## config.mk

```make
export PLATFORM = ihp-sg13g2
export DESIGN_NAME = video_pattern_gen
export DESIGN_NICKNAME = d
export VERILOG_FILES = /design/src/rtl/video_pattern_gen.sv
export SDC_FILE = /design/constraint.sdc
export NUM_CORES = 1
export LEC_CHECK = 0
export ABC_AREA = 1
export BUFFER_PORTS_ARGS = -buffer_cell sg13g2_buf_2
export CAP_MARGIN = 30
export CORE_UTILIZATION = 35
export CTS_BUF_LIST = sg13g2_buf_4 sg13g2_buf_8
export CTS_CLUSTER_SIZE = 7
export DETAILED_ROUTE_END_ITERATION = 10
export MAX_ROUTING_LAYER = Metal4
export PLACE_DENSITY_LB_ADDON = 0.25
export RECOVER_POWER = 50
export SLEW_MARGIN = 15
export SYNTH_ARGS = -nofsm -noshare
export SYNTH_HDL_FRONTEND = slang
export SYNTH_SLANG_ARGS = --single-unit
```

## constraint.sdc

```tcl
create_clock -name clk -period 1.95 [get_ports clk]
set_input_delay 0 -clock clk [delete_from_list [all_inputs] [get_ports clk]]
set_output_delay 0 -clock clk [all_outputs]
set_load 0.03 [all_outputs]
```

## src/rtl/video_pattern_gen.sv

```systemverilog
// rtl/video_pattern_gen.sv - raster test-pattern source streaming 24-bit pixels over valid/ready
// Optional feature macro: VIDEO_PATTERN_GRID_OVERLAY_EN (white 64-px grid over every pattern).
module video_pattern_gen #(
  parameter int Width  = 1040,
  parameter int Height = 666
) (
  input  logic        clk,
  input  logic        rst,
  input  logic        enable,
  input  logic [1:0]  pattern_sel,
  input  logic [23:0] solid_color,
  output logic [23:0] video,
  output logic        video_valid,
  input  logic        video_ready,
  output logic        frame_done,
  output logic [7:0]  frame_count
);
  localparam logic [11:0] XLast = 12'(Width - 1);
  localparam logic [11:0] YLast = 12'(Height - 1);

  typedef enum logic {IDLE, STREAM} state_t;

  state_t      state;
  logic [11:0] x;
  logic [11:0] y;
  logic [1:0]  mode_r;
  logic [23:0] color_r;
  logic        xfer;
  logic        last_px;

  assign xfer    = video_valid & video_ready;
  assign last_px = (x == XLast) && (y == YLast);

  always_ff @(posedge clk or posedge rst) begin
    if (rst) begin
      state       <= IDLE;
      video_valid <= 1'b0;
      frame_done  <= 1'b0;
      frame_count <= 8'd0;
      x           <= 12'd0;
      y           <= 12'd0;
      mode_r      <= 2'd0;
      color_r     <= 24'h0;
    end else begin
      frame_done <= 1'b0;
      case (state)
        IDLE: begin
          if (enable) begin
            state       <= STREAM;
            video_valid <= 1'b1;
            mode_r      <= pattern_sel;
            color_r     <= solid_color;
            x           <= 12'd0;
            y           <= 12'd0;
          end
        end
        STREAM: begin
          if (xfer) begin
            if (last_px) begin
              frame_done  <= 1'b1;
              frame_count <= frame_count + 8'd1;
              x           <= 12'd0;
              y           <= 12'd0;
              // Back-to-back frames re-sample the pattern controls with no idle bubble.
              if (enable) begin
                mode_r  <= pattern_sel;
                color_r <= solid_color;
              end else begin
                state       <= IDLE;
                video_valid <= 1'b0;
              end
            end else if (x == XLast) begin
              x <= 12'd0;
              y <= y + 12'd1;
            end else begin
              x <= x + 12'd1;
            end
          end
        end
        default: begin
          state       <= IDLE;
          video_valid <= 1'b0;
        end
      endcase
    end
  end

  logic [2:0]  bar;
  logic [23:0] pattern;
  logic [23:0] pixel;

  always_comb begin
    bar = x[9:7];
    case (mode_r)
      2'd0:    pattern = {{8{~bar[2]}}, {8{~bar[1]}}, {8{~bar[0]}}};
      2'd1:    pattern = {x[7:0], y[7:0], frame_count};
      2'd2:    pattern = (x[5] ^ y[5]) ? 24'hFFFFFF : 24'h000000;
      default: pattern = color_r;
    endcase
  end

`ifdef VIDEO_PATTERN_GRID_OVERLAY_EN
  assign pixel = ((x[5:0] == 6'd0) || (y[5:0] == 6'd0)) ? 24'hFFFFFF : pattern;
`else
  assign pixel = pattern;
`endif

  // Blanked outside STREAM so the bus reads zero in reset and while idle.
  assign video = video_valid ? pixel : 24'h000000;

endmodule
```

# == After elaboration in Yosys (flattened, before gate mapping) ==
# Cells that the tools add are included.
# word_totals
wordCells,65
in_bits,30
ff_bits,61
output_inout_bits,34
# classes
addsub,3
reduce_logical,7
n_bitwise,6
n_eq_ne,9
n_mux,32
# ops
cell,n
$mux 24,5
$mux 12,7
$pmux 24 s3,1
$pmux 12 s2,2
$pmux 24 s2,1
$add 12x1->12 const B,2
$eq 12x10->1 const B,1
$eq 12x11->1 const B,1
$mux 1,10
$add 8x1->8 const B,1
$mux 2,3
$reduce_and 3->1,2
$ne 2x1->1 const B,2
$ne 2x2->1 const B,2
$not 1->1,4
$pmux 1 s2,2
$pmux 2 s2,1
$reduce_and 2->1,2
$reduce_and 4->1,1
$ne 3x1->1 const B,1
$eq 2x1->1 const B,1
$eq 2x2->1 const B,1
$logic_not 2->1,1
$and 1x1->1,1
2 further kinds,2

# == Depth between registers and ports, before layout ==
# Gate-level depths: netlist (run 1).
# logic_depth
ltp_word,5
depth_mapped,12
mapped_depth_nobuf,10

# == Worst setup path before layout (run 1) ==
# OpenSTA, ideal clock, no wires.
# synth_path
kind,register -> register
start,reg video_valid
end,reg y[5]
setup_slack_ns,0.866
stages_incl_launch_ff,10
t_arrival_ns,0.957
t_required_ns,1.823
setup_time_ns,0.127
period_less_slack_ns,1.084
path_buffers,1
path_cell_list,dfrbpq_1 nand2_1 nor2_2 nor2_2 inv_1 nand2_1 nand2_2 buf_4 nand3_1 o21ai_1
# synth_via
elab_chain_len,3
# synth_lines
item,line_no,rtl
"start, declared",13,"output logic video_valid,"
"start signal, assigned",37,video_valid <= 1'b0;
"start signal, assigned",50,video_valid <= 1'b1;
"start signal, assigned",70,video_valid <= 1'b0;
$and 1x1->1,31,assign xfer = video_valid & video_ready;
$ne 2x1->1 (no line),-,
$reduce_and 3->1 (no line),-,
"end signal, assigned",74,y <= y + 12'd1;
"end, declared",25,logic [11:0] y;
# No other way between the ends.
# A chain may end at the register's enable or synchronous reset.

# == Final worst setup path (run 1) ==
# layout_path
start,reg state
end,reg y[4]
# layout_via
elab_chain_len,3
word_cells_on_any_way,6
cone_classes,eq/ne: 3; mux: 1; bitwise: 1; reduce/logical: 1
# layout_lines
item,line_no,rtl
"start, declared",23,state_t state;
"start signal, assigned",36,state <= IDLE;
"start signal, assigned",49,state <= STREAM;
"start signal, assigned",69,state <= IDLE;
$not 1->1,-,
$ne 2x2->1 (no line),-,
$reduce_and 3->1 (no line),-,
# Parallel ways exist; a longest one is shown, timed or not.

==> out/qor.yml, run 1 <==
tns_ps: 0
drt-initial-drc-count: 178
core_mm2: 0.0170
clk_path_buf_depth: 2
wire_per_inst_um: 25.2
fin_total_pwr_mw: 3.52
startpoint_type: "flip-flop"
dieArea_mm2: 0.0283
gp_congestion: 0.664
clock.fmax_mhz: 617
overflow: 0
vias: 3264
initial_core_util: 0.365
syn_area_mm2: 0.00621
switching_share: 0.232
dp_hpwl_um: 10800
finalCriticalPeriod_ps: 1620
fp.dieH_um: 168
hold_buffers: 27
p_comb_frac: 0.166
syn_avg_cell_area_um2: 14.8
yosysTopAreaCell: "dfrbpq_1"
fin_ws_ps: 329
cts_root_buf: "buf_4"
nNetsFinal: 572
pwr-share-clk: 0.278
ys_types: 25
powerDensity_mw_per_mm2: 463
finish.utilization: 0.447
port_buffers: 63
die_x_um: 168
grt_max_degree: 17
drv_fanout: 1
dp_slack_ps: 461
seq_power_share: 0.557
syn2layout_area_growth_pct: 22.6
rows: 34
layout-drive-gt1-share: 0.164
max_slew_margin: 0.798
cts_resized: 0
maxSlewViolCount: 0
grt_util_all_layers: 0.0931
wl_um: 13700
first_pass_iters: 5
worstPathArrival_ps: 1830
rr_worst_depth: 10
cts_max_level: 4
p_int_mw: 2.70
postCtsSetupBuffers: 0
clk_pin_slew_ps: 30
hold_path.class: "input pin to asynchronous set/reset pin"
grt_pass1_vias: 3391
detail-route-antenna-nets: 0
crit_fanout: 8
finalClockSkew_ps: 3.47
taps: 0
p_leak_nw: 627
reg2reg_to: "y[4]"
post-route-drc-count: 0
antenna_found_initial: 0
viasPerCell: 6.01
tritoncts: "done"
syn_nets: 448
fin_crit_sh: 0.832
status: "complete, but fails checks"
syn-instance-count: 418
crit_type: "flip-flop to flip-flop"
fillers: 1065
vdd_drop_max_mv: 6.91
ys_seq_area_frac: 0.481
cp_data_required_time_ps: 2160
numCtsBuffers: 17
clk_latency_ps: 330
violations: "max-fanout violations"
synth_top_area_frac: 0.481
ios: 64
n_antenna_cell: 0
grt_first_pass_wirelength_um: 21600
hold_viol_final: 0
cts.sinks: 61
r2r_slack_ps: 330
final-setup-viol-count: 0
ys_top_cells_by_area: "dfrbpq_1 (48%), nand2_1 (11%), nand3_1 (6.1%)"
cap_viol_max_count: 0
worstMarginPinSlew_ps: 507
rsz0062_at_grt: "no"
synth_warnings: 1
endpoint_kind: "flip-flop"
switchingPower_mw: 0.817
r2r_start: "state"
ys_ff_latch: 61
layout make-up:
class	count	area [um^2]	share of cell area
timing repair buffer	126	1260	0.165
multi-input combinational	297	2740	0.360
sequential	61	2990	0.393
inverter	39	218	0.0286
clock inverter	3	16.3	0.00215
clock buffer	17	392	0.0515
metrics by stage:
stage	instance area [um^2]	hold WS, ps	std cells
final	7610	39.2	543
after detailed placement	6790	178	496
after floorplan	6210	107	418
after global routing	7610	36.5	543
after CTS	7640	14.3	543
after global placement	6790	176	496
layout by cell type (no fill, tap or decap), types with 3 or more instances in the layout:
master,Yosys,layout
nor2_2,9,6
nor2_1,22,25
inv_1,35,39
nor3_2,3,3
buf_1,12,45
buf_2,1,54
nand2_2,6,5
dlygate4sd3_1,0,27
inv_2,4,3
xor2_1,3,3
xnor2_1,9,9
nand3_1,42,42
nor3_1,16,16
a221oi_1,24,24
nand2_1,95,96
o21ai_1,17,17
buf_8,4,16
nor2b_1,6,6
nand4_1,6,6
dfrbpq_1,61,61
a21oi_1,35,35
sequential cells by signal (all words and copies together) (netlist names):
signal       flops
video_valid      1
mode_r           2
frame_count      8
y               12
frame_done       1
state            1
x               12
color_r         24
worst max-delay path by stage:
stage | start | endpoint | slack, ps | cells past startpoint
CTS | mode_r[1] | video[0] | 410 | 8
global placement | state | y[4] | 530 | 10
detailed placement | x[2] | color_r[20] | 460 | 10
finish | state | y[4] | 330 | 10
floorplan | rst | color_r[0] | 670 | 1
global route | state | y[0] | 130 | 10
power by group through the flow:
stage               logic, mW  clock network [mW]  registers, mW
floorplan               0.376                   0           1.93
global placement        0.540                   0           1.97
detailed placement      0.548                   0           1.97
CTS                     0.584               0.996           1.96
global route            0.633                1.06           1.97
finish                  0.583               0.977           1.96
cell usage after synthesis:
cell,number
nor3_2,3
nor3_1,16
nand2b_2,1
buf_8,4
inv_2,4
buf_4,4
dfrbpq_1,61
buf_1,12
nand2_2,6
nand4_1,6
nor4_1,1
a21oi_1,35
xor2_1,3
nor2_2,9
buf_2,1
o21ai_1,17
nor2b_1,6
xnor2_1,9
nand3b_1,1
nand3_1,42
inv_1,35
a22oi_1,1
a221oi_1,24
nand2_1,95
nor2_1,22
layer usage:
| layer | global-route usage | wire (um) |
|---|---|---|
| Metal3 | 0.106 | 6070 |
| Metal5 | - | 0 |
| Metal4 | 0 | 312 |
| Metal2 | 0.169 | 7290 |
logic make-up (layout without fill, tap and decap cells):
group / count (synthesis) / count (layout) / share of synthesized area
AND/OR/NAND/NOR: 208 / 208 / 0.281
AO/OA/AOI/OAI: 77 / 77 / 0.134
flip-flops: 61 / 61 / 0.481
buffers and inverters: 60 / 185 / 0.0754
XOR/XNOR: 12 / 12 / 0.0281
worst max-delay path: stages (launching register included):
cell and delay, ps:
dfrbpq_1 270, inv_1 170, nor2_1 230, nor2_1 170, inv_1 70, nand2_1 80
nand2_2 100, buf_1 180, inv_1 120, a21oi_1 90, nor2_1 40
(Power assumes the default switching activity.)
==> run 2, diff against run 1 <==
- ABC_AREA: 1 -> 0
- clock period: 1.95 -> 1.4 ns (I/O delays scaled with it)
==> run 2 against run 1 <==
The flow still finishes with violations (max-fanout violations); area after synthesis is 2.8% lower; global-route usage fell by 0.53 points; non-clock buffer count rose by 35; sequential power rose by 34%; clock skew is 2.0 ps higher; power increased by 39%; highest routed layer unchanged.
==> out/qor.yml, run 2 <==
whs_ps: 216  # was 39.2 ps
ys_ff_latch: 61  # unchanged
largestRegisters: "color_r: 24 flops, x: 12 flops, y: 12 flops"  # unchanged
rr_worst_depth: 6  # was 10
initial_core_util: 0.360  # was 0.365
port_buffers: 63  # unchanged
dp_hpwl_um: 9580  # was 10800 um
powerDensity_mw_per_mm2: 621  # was 463 mW/mm^2
p_leak_nw: 602  # was 627 nW
numCtsBuffers: 17  # unchanged
largest_reg_flops: 24  # unchanged
syn2layout_area_growth_pct: 30.3  # was 22.6%
reg2reg_to: "color_r[11]"  # was y[4]
fin_crit_sh: 0.941  # was 0.832
cp_data_required_time_ps: 1610  # was 2160 ps
synth_top_area_frac: 0.495  # was 0.481
drv_fanout: 1  # unchanged
layout_common_cells: "buf_1 (64), dfrbpq_1 (60), buf_2 (58), mux2_1 (47), nand2_1 (40)"  # was nand2_1 (96), dfrbpq_1 (61), buf_2 (54), buf_1 (45), nand3_1 (42)
vdd_drop_max_mv: 10.1  # was 6.91 mV
clk_pin_slew_ps: 30  # about the same
clk_path_buf_depth: 2  # unchanged
hold_viol_final: 0  # unchanged
maxSlewViolCount: 0  # unchanged
grt_max_degree: 17  # unchanged
min_path_cells: 3
rows: 34  # unchanged
max_slew_margin: 0.895  # was 0.798
n_antenna_cell: 0  # unchanged
worstPathArrival_ps: 1530  # was 1830 ps
cts_root_buf: "buf_4"  # unchanged
r2r_start: "x[5]"  # was state
cts_max_level: 4  # unchanged
crit_family: "simple AND/OR/NAND/NOR gates"  # unchanged
worstMarginPinSlew_ps: 263  # was 507 ps
detail-route-antenna-nets: 0  # unchanged
status: "complete, but fails checks"  # unchanged
ys_top_cells_by_area: "dfrbpq_1 (50%), mux2_1 (14%), a21oi_1 (5.1%)"  # was dfrbpq_1 (48%), nand2_1 (11%), nand3_1 (6.1%)
cts.sinks: 61  # unchanged
vias: 2867  # was 3264
wl_um: 12600  # was 13700 um
nNetsFinal: 518  # was 572
regMostFlops: "color_r"  # unchanged
ys_seq_area_frac: 0.495  # was 0.481
finalClockSkew_ps: 5.45  # was 3.47 ps
postPlaceCellArea_mm2: 0.00686  # was 0.00679 mm^2
crit_chain: "nor4_2, nand4_1, nor3_1, a21o_2, buf_1, mux2_1"  # was inv_1, nor2_1, nor2_1, inv_1, nand2_1, nand2_2, buf_1, inv_1, a21oi_1, nor2_1
core_mm2: 0.0168  # was 0.0170 mm^2
final-setup-viol-count: 0  # unchanged
rsz0062_at_grt: "yes"  # was no
layout-drive-gt1-share: 0.190  # was 0.164
synth_most_common_cell: "dfrbpq_1"  # was nand2_1
netlist_top_cells_count: "dfrbpq_1 (61), mux2_1 (47), nand2_1 (40), a21oi_1 (34), buf_1 (17)"  # was nand2_1 (95), dfrbpq_1 (61), nand3_1 (42), a21oi_1 (35), inv_1 (35)
syn_area_mm2: 0.00603  # was 0.00621 mm^2
cp_num_cells: 6  # was 10
violations: "max-fanout violations"  # unchanged
startpoint_type: "flip-flop"  # unchanged
r2r_slack_ps: 80  # was 330 ps
crit_buf_inv: 1  # was 4
post-route-drc-count: 0  # unchanged
die_x_um: 166  # was 168 um
dieArea_mm2: 0.0277  # was 0.0283 mm^2
cap_viol_max_count: 0  # unchanged
cp_slowest_cell: "a21o_2"  # was dfrbpq_1
grt_first_pass_wirelength_um: 19900  # was 21600 um
final_common_cell: "buf_1"  # was nand2_1
cpPeakStageDelay_ps: 220  # was 270 ps
syn-instance-count: 328  # was 418
viasPerCell: 5.86  # was 6.01
grt_pass1_vias: 3076  # was 3391
antenna_found_initial: 0  # unchanged
syn_nets: 358  # was 448
ys_types: 29  # was 25
hold_path.class: "input pin to flip-flop"  # was input pin to asynchronous set/reset pin
grt_util_all_layers: 0.0879  # was 0.0931
clk_latency_ps: 330  # about the same
tritoncts: "done"  # unchanged
first_pass_iters: 4  # was 5
finalInstanceArea_mm2: 0.00786  # was 0.00761 mm^2
synth_ff_type: "dfrbpq_1"  # unchanged
finish.utilization: 0.468  # was 0.447
startpoint: "x[5]"  # was state
crit_fanout: 6  # was 8
clock.fmax_mhz: 759  # was 617 MHz
gp_congestion: 0.705  # was 0.664
ios: 64  # unchanged
overflow: 0  # unchanged
crit_type: "flip-flop to flip-flop"  # unchanged
fp.dieH_um: 166  # was 168 um
yosysTopAreaCell: "dfrbpq_1"  # unchanged
wire_per_inst_um: 25.8  # was 25.2 um
endpoint_kind: "flip-flop"  # unchanged
syn_avg_cell_area_um2: 18.4  # was 14.8 um^2
fin_ws_ps: 83.1  # was 329 ps
dp_slack_ps: 18.4  # was 461 ps
tns_ps: 0  # unchanged
synth_warnings: 1  # unchanged
taps: 0  # unchanged
critical_path.endpoint: "color_r[11]"  # was y[4]
drt-initial-drc-count: 141  # was 178
finalCriticalPeriod_ps: 1320  # was 1620 ps
-- run 2: changes by cell type in the layout (fill, tap and decap cells not counted), sizes merged, moves of 8 or more --
cell    delta
a221oi    -24
buf       +33
inv       -30
mux2      +48
nand2     -61
nand3     -27
nand4      +8
nor2      -14
nor3      -17
-- run 2: how the worst min path moves through the flow --
stage,start,endpoint,slack [ps]
after floorplan,enable,state,100
after global placement,solid_color[16],color_r[16],190
after detailed placement,solid_color[18],color_r[18],190
after CTS,rst,y[9],9
after global routing,solid_color[19],color_r[19],200
final,solid_color[19],color_r[19],220
-- run 2: through the flow --
| step | total power, mW | std cells |
|---|---|---|
| 2_1_floorplan | 3.15 | 328 |
| 3_3_place_gp | 3.43 | 431 |
| 3_5_place_dp | 3.44 | 431 |
| 4_1_cts | 4.89 | 483 |
| 5_1_grt | 5.07 | 489 |
| 6_report | 4.88 | 489 |
-- run 2: cell type report --
class                      count  area (um^2)
fill                        1021         8920
sequential                    61         2990
multi-input combinational    238         2770
timing repair buffer         161         1650
clock buffer                  17          392
inverter                       9         49.0
clock inverter                 3         16.3
-- run 2: report_power, final --
part           internal, mW  total, mW  switching, mW
sequential             2.56       2.62         0.0628
clock                 0.866       1.37          0.503
combinational         0.410      0.891          0.481
-- run 2: cells by family after synthesis --
logic type      after synthesis  synth area share
flops                        61             0.495
xor+xnor                     21            0.0505
compound gates               53            0.0815
mux                          48             0.145
simple gates                116             0.180
buf+inv                      29            0.0475
-- run 2: tightest hold or removal path: stages --
cell and delay (ps):
dlygate4sd3_1 340, buf_2 70, mux2_1 80
-- run 2: metal layers --
| metal | up-vias | routed length, um | GRT usage |
|---|---|---|---|
| Metal1 | 1531 | - | - |
| Metal2 | 1297 | 6810 | 0.160 |
| Metal3 | 39 | 5580 | 0.100 |
| Metal4 | 0 | 235 | 0 |
| Metal5 | - | 0 | - |
-- run 2: what timing repair did --
action / CTS / global route
gates resized for setup: 1 / 8
endpoints found under the setup margin: 21 / 46
pin swaps: 0 / 5
setup buffers: 4 / 5
hold buffers: 28 / 1
endpoints found under the hold margin: 28 / 3
==> run 3, diff against run 2 <==
- CORE_UTILIZATION: 35 -> 52
- TNS_END_PERCENT: not set -> 50
==> run 3 against run 2 <==
The flow still finishes with violations (max-fanout violations); maximum frequency fell by 2.0%; wire length shrank 4.4%; hold slack worse by 190 ps; critical path depth up 1; largest cell class unchanged; clock power is essentially flat; register-to-register slack worse by 30 ps; highest routed layer unchanged; largest power group unchanged.
==> out/qor.yml, run 3 (synthesis results as in run 2) <==
worstMarginPinSlew_ps: 340  # was 263 ps
max_slew_margin: 0.864  # was 0.895
tritoncts: "done"  # unchanged
final-setup-viol-count: 0  # unchanged
grt_pass1_vias: 2938  # was 3076
multiInputGateArea_mm2: 0.00277  # about the same
dp_hpwl_um: 9110  # was 9580 um
post-route-drc-count: 0  # unchanged
p_comb_frac: 0.182  # was 0.183
cp_data_required_time_ps: 1610  # about the same
wl_um: 12100  # was 12600 um
hold_path.class: "input pin to asynchronous set/reset pin"  # was input pin to flip-flop
numCtsBuffers: 17  # unchanged
pwr-share-clk: 0.279  # was 0.281
dp_slack_ps: -56.7  # was 18.4 ps
wl_metal3_um: 4990  # was 5580 um
drt-initial-drc-count: 183  # was 141
switching_share: 0.211  # was 0.214
largest_reg_flops: 24  # unchanged
p_leak_nw: 275  # was 602 nW
p_int_mw: 3.82  # was 3.83 mW
nNetsFinal: 517  # was 518
detail-route-antenna-nets: 0  # unchanged
largestRegisters: "color_r: 24 flops, x: 12 flops, y: 12 flops"  # unchanged
clock.fmax_mhz: 744  # was 759 MHz
fin_ws_ps: 55.6  # was 83.1 ps
port_buffers: 63  # unchanged
finalCriticalPeriod_ps: 1340  # was 1320 ps
regMostFlops: "color_r"  # unchanged
tns_ps: 0  # unchanged
final_common_cell: "buf_1"  # unchanged
finalClockSkew_ps: 3.05  # was 5.45 ps
antenna_found_initial: 0  # unchanged
vias: 2886  # was 2867
clk_pin_slew_ps: 30  # about the same
grt_first_pass_wirelength_um: 19300  # was 19900 um
drt-metal2-wl_um: 6770  # was 6810 um
switchingPower_mw: 1.02  # was 1.05 mW
violations: "max-fanout violations"  # unchanged
clk_latency_ps: 330  # about the same
viasPerCell: 5.91  # was 5.86
seq_power_share: 0.540  # was 0.537
core_mm2: 0.0113  # was 0.0168 mm^2
syn2layout_area_growth_pct: 29.7  # was 30.3%
finish.utilization: 0.691  # was 0.468
maxSlewViolCount: 0  # unchanged
endpoint_kind: "flip-flop"  # unchanged
wire_per_inst_um: 24.7  # was 25.8 um
overflow: 0  # unchanged
gp_congestion: 0.576  # was 0.705
die_x_um: 143  # was 166 um
taps: 0  # unchanged
fp.dieH_um: 143  # was 166 um
startpoint_type: "flip-flop"  # unchanged
status: "complete, but fails checks"  # unchanged
n_antenna_cell: 0  # unchanged
vdd_drop_max_mv: 7.50  # was 10.1 mV
powerDensity_mw_per_mm2: 619  # was 621 mW/mm^2
dieArea_mm2: 0.0204  # was 0.0277 mm^2
cts_root_buf: "buf_4"  # unchanged
grt_util_all_layers: 0.119  # was 0.0879
rows: 28  # was 34
clk_path_buf_depth: 2  # unchanged
cap_viol_max_count: 0  # unchanged
grt_max_degree: 17  # unchanged
first_pass_iters: 4  # unchanged
crit_type: "flip-flop to flip-flop"  # unchanged
cts.sinks: 61  # unchanged
drv_fanout: 1  # unchanged
cts_max_level: 4  # unchanged
regArea_mm2: 0.00299  # about the same
rsz0062_at_grt: "yes"  # unchanged
crit_fanout: 7  # was 6
hold_viol_final: 0  # unchanged
fin_crit_sh: 0.960  # was 0.941
metal4_length_um: 307  # was 235 um
ios: 64  # unchanged
fillers: 538  # was 1021
worstPathArrival_ps: 1550  # was 1530 ps
layout-drive-gt1-share: 0.182  # was 0.190
layout_common_cells: "buf_1 (68), dfrbpq_1 (61), buf_2 (57), mux2_1 (47), nand2_1 (40)"  # was buf_1 (64), dfrbpq_1 (60), buf_2 (58), mux2_1 (47), nand2_1 (40)
initial_core_util: 0.533  # was 0.360
[run 3: cell count changes in the layout (fill, tap and decap cells not counted), sizes merged]
cell         before  now
dlygate4sd3      29   28
[run 3: power by group through the flow]
stage,Clock [mW],Combinational [mW],Sequential [mW]
finish,1.35,0.880,2.61
global route,1.45,0.952,2.62
CTS,1.37,0.867,2.61
detailed placement,0,0.803,2.63
global placement,0,0.788,2.63
floorplan,0,0.495,2.65
[run 3: worst paths after layout]
| check | endpoint | cells past startpoint | slack [ps] | from |
|---|---|---|---|---|
| max | frame_count[3] | 7 | 60 | y[2] |
| min | color_r[18] | 2 | 20 | rst |
| max reg2reg | frame_count[3] | 7 | 60 | y[2] |
| min reg2reg | frame_count[7] | 1 | 290 | frame_count[7] |
| max in group asynchronous | frame_count[0] | 4 | 830 | rst |
| min in group clk | color_r[7] | 3 | 220 | solid_color[7] |
[run 3: what timing repair did]
action / CTS / global route
hold buffers: 28 / 0
setup buffers: 1 / 6
pin swaps: 0 / 7
endpoints found under the hold margin: 28 / 0
cloned: 0 / 0
setup endpoints to repair: 41 / 59
resized for setup: 3 / 3
[run 3: per-stage QoR]
stage | power [mW] | hold slack [ps] | area [um^2] | instances
4_1_cts | 4.85 | 48.2 | 7770 | 482
5_1_grt | 5.03 | 2.73 | 7820 | 488
3_3_place_gp | 3.42 | 189 | 6890 | 433
2_1_floorplan | 3.15 | 97.4 | 6030 | 328
6_report | 4.84 | 21.3 | 7820 | 488
3_5_place_dp | 3.44 | 190 | 6890 | 433
[run 3: metal layers]
metal   track usage  share of wire
Metal2        0.227           0.56
Metal3        0.126           0.41
Metal5            -              0
Metal4     0.000918          0.025
[run 3: cell type report]
| cell class | count | area share |
|---|---|---|
| inverters | 9 | 0.00626 |
| multi-input cells | 238 | 0.354 |
| clock inverters | 3 | 0.00209 |
| repair buffers | 160 | 0.205 |
| clock buffers | 17 | 0.0501 |
| flip-flops and latches | 61 | 0.382 |
[run 3: critical path, cell delays in order (launching register included)]
cell and delay, ps:
dfrbpq_1 180, nor4_1 160, nand4_1 210, buf_1 130, nor4_2 140, buf_4 150, nand4_1 130, xnor2_1 120
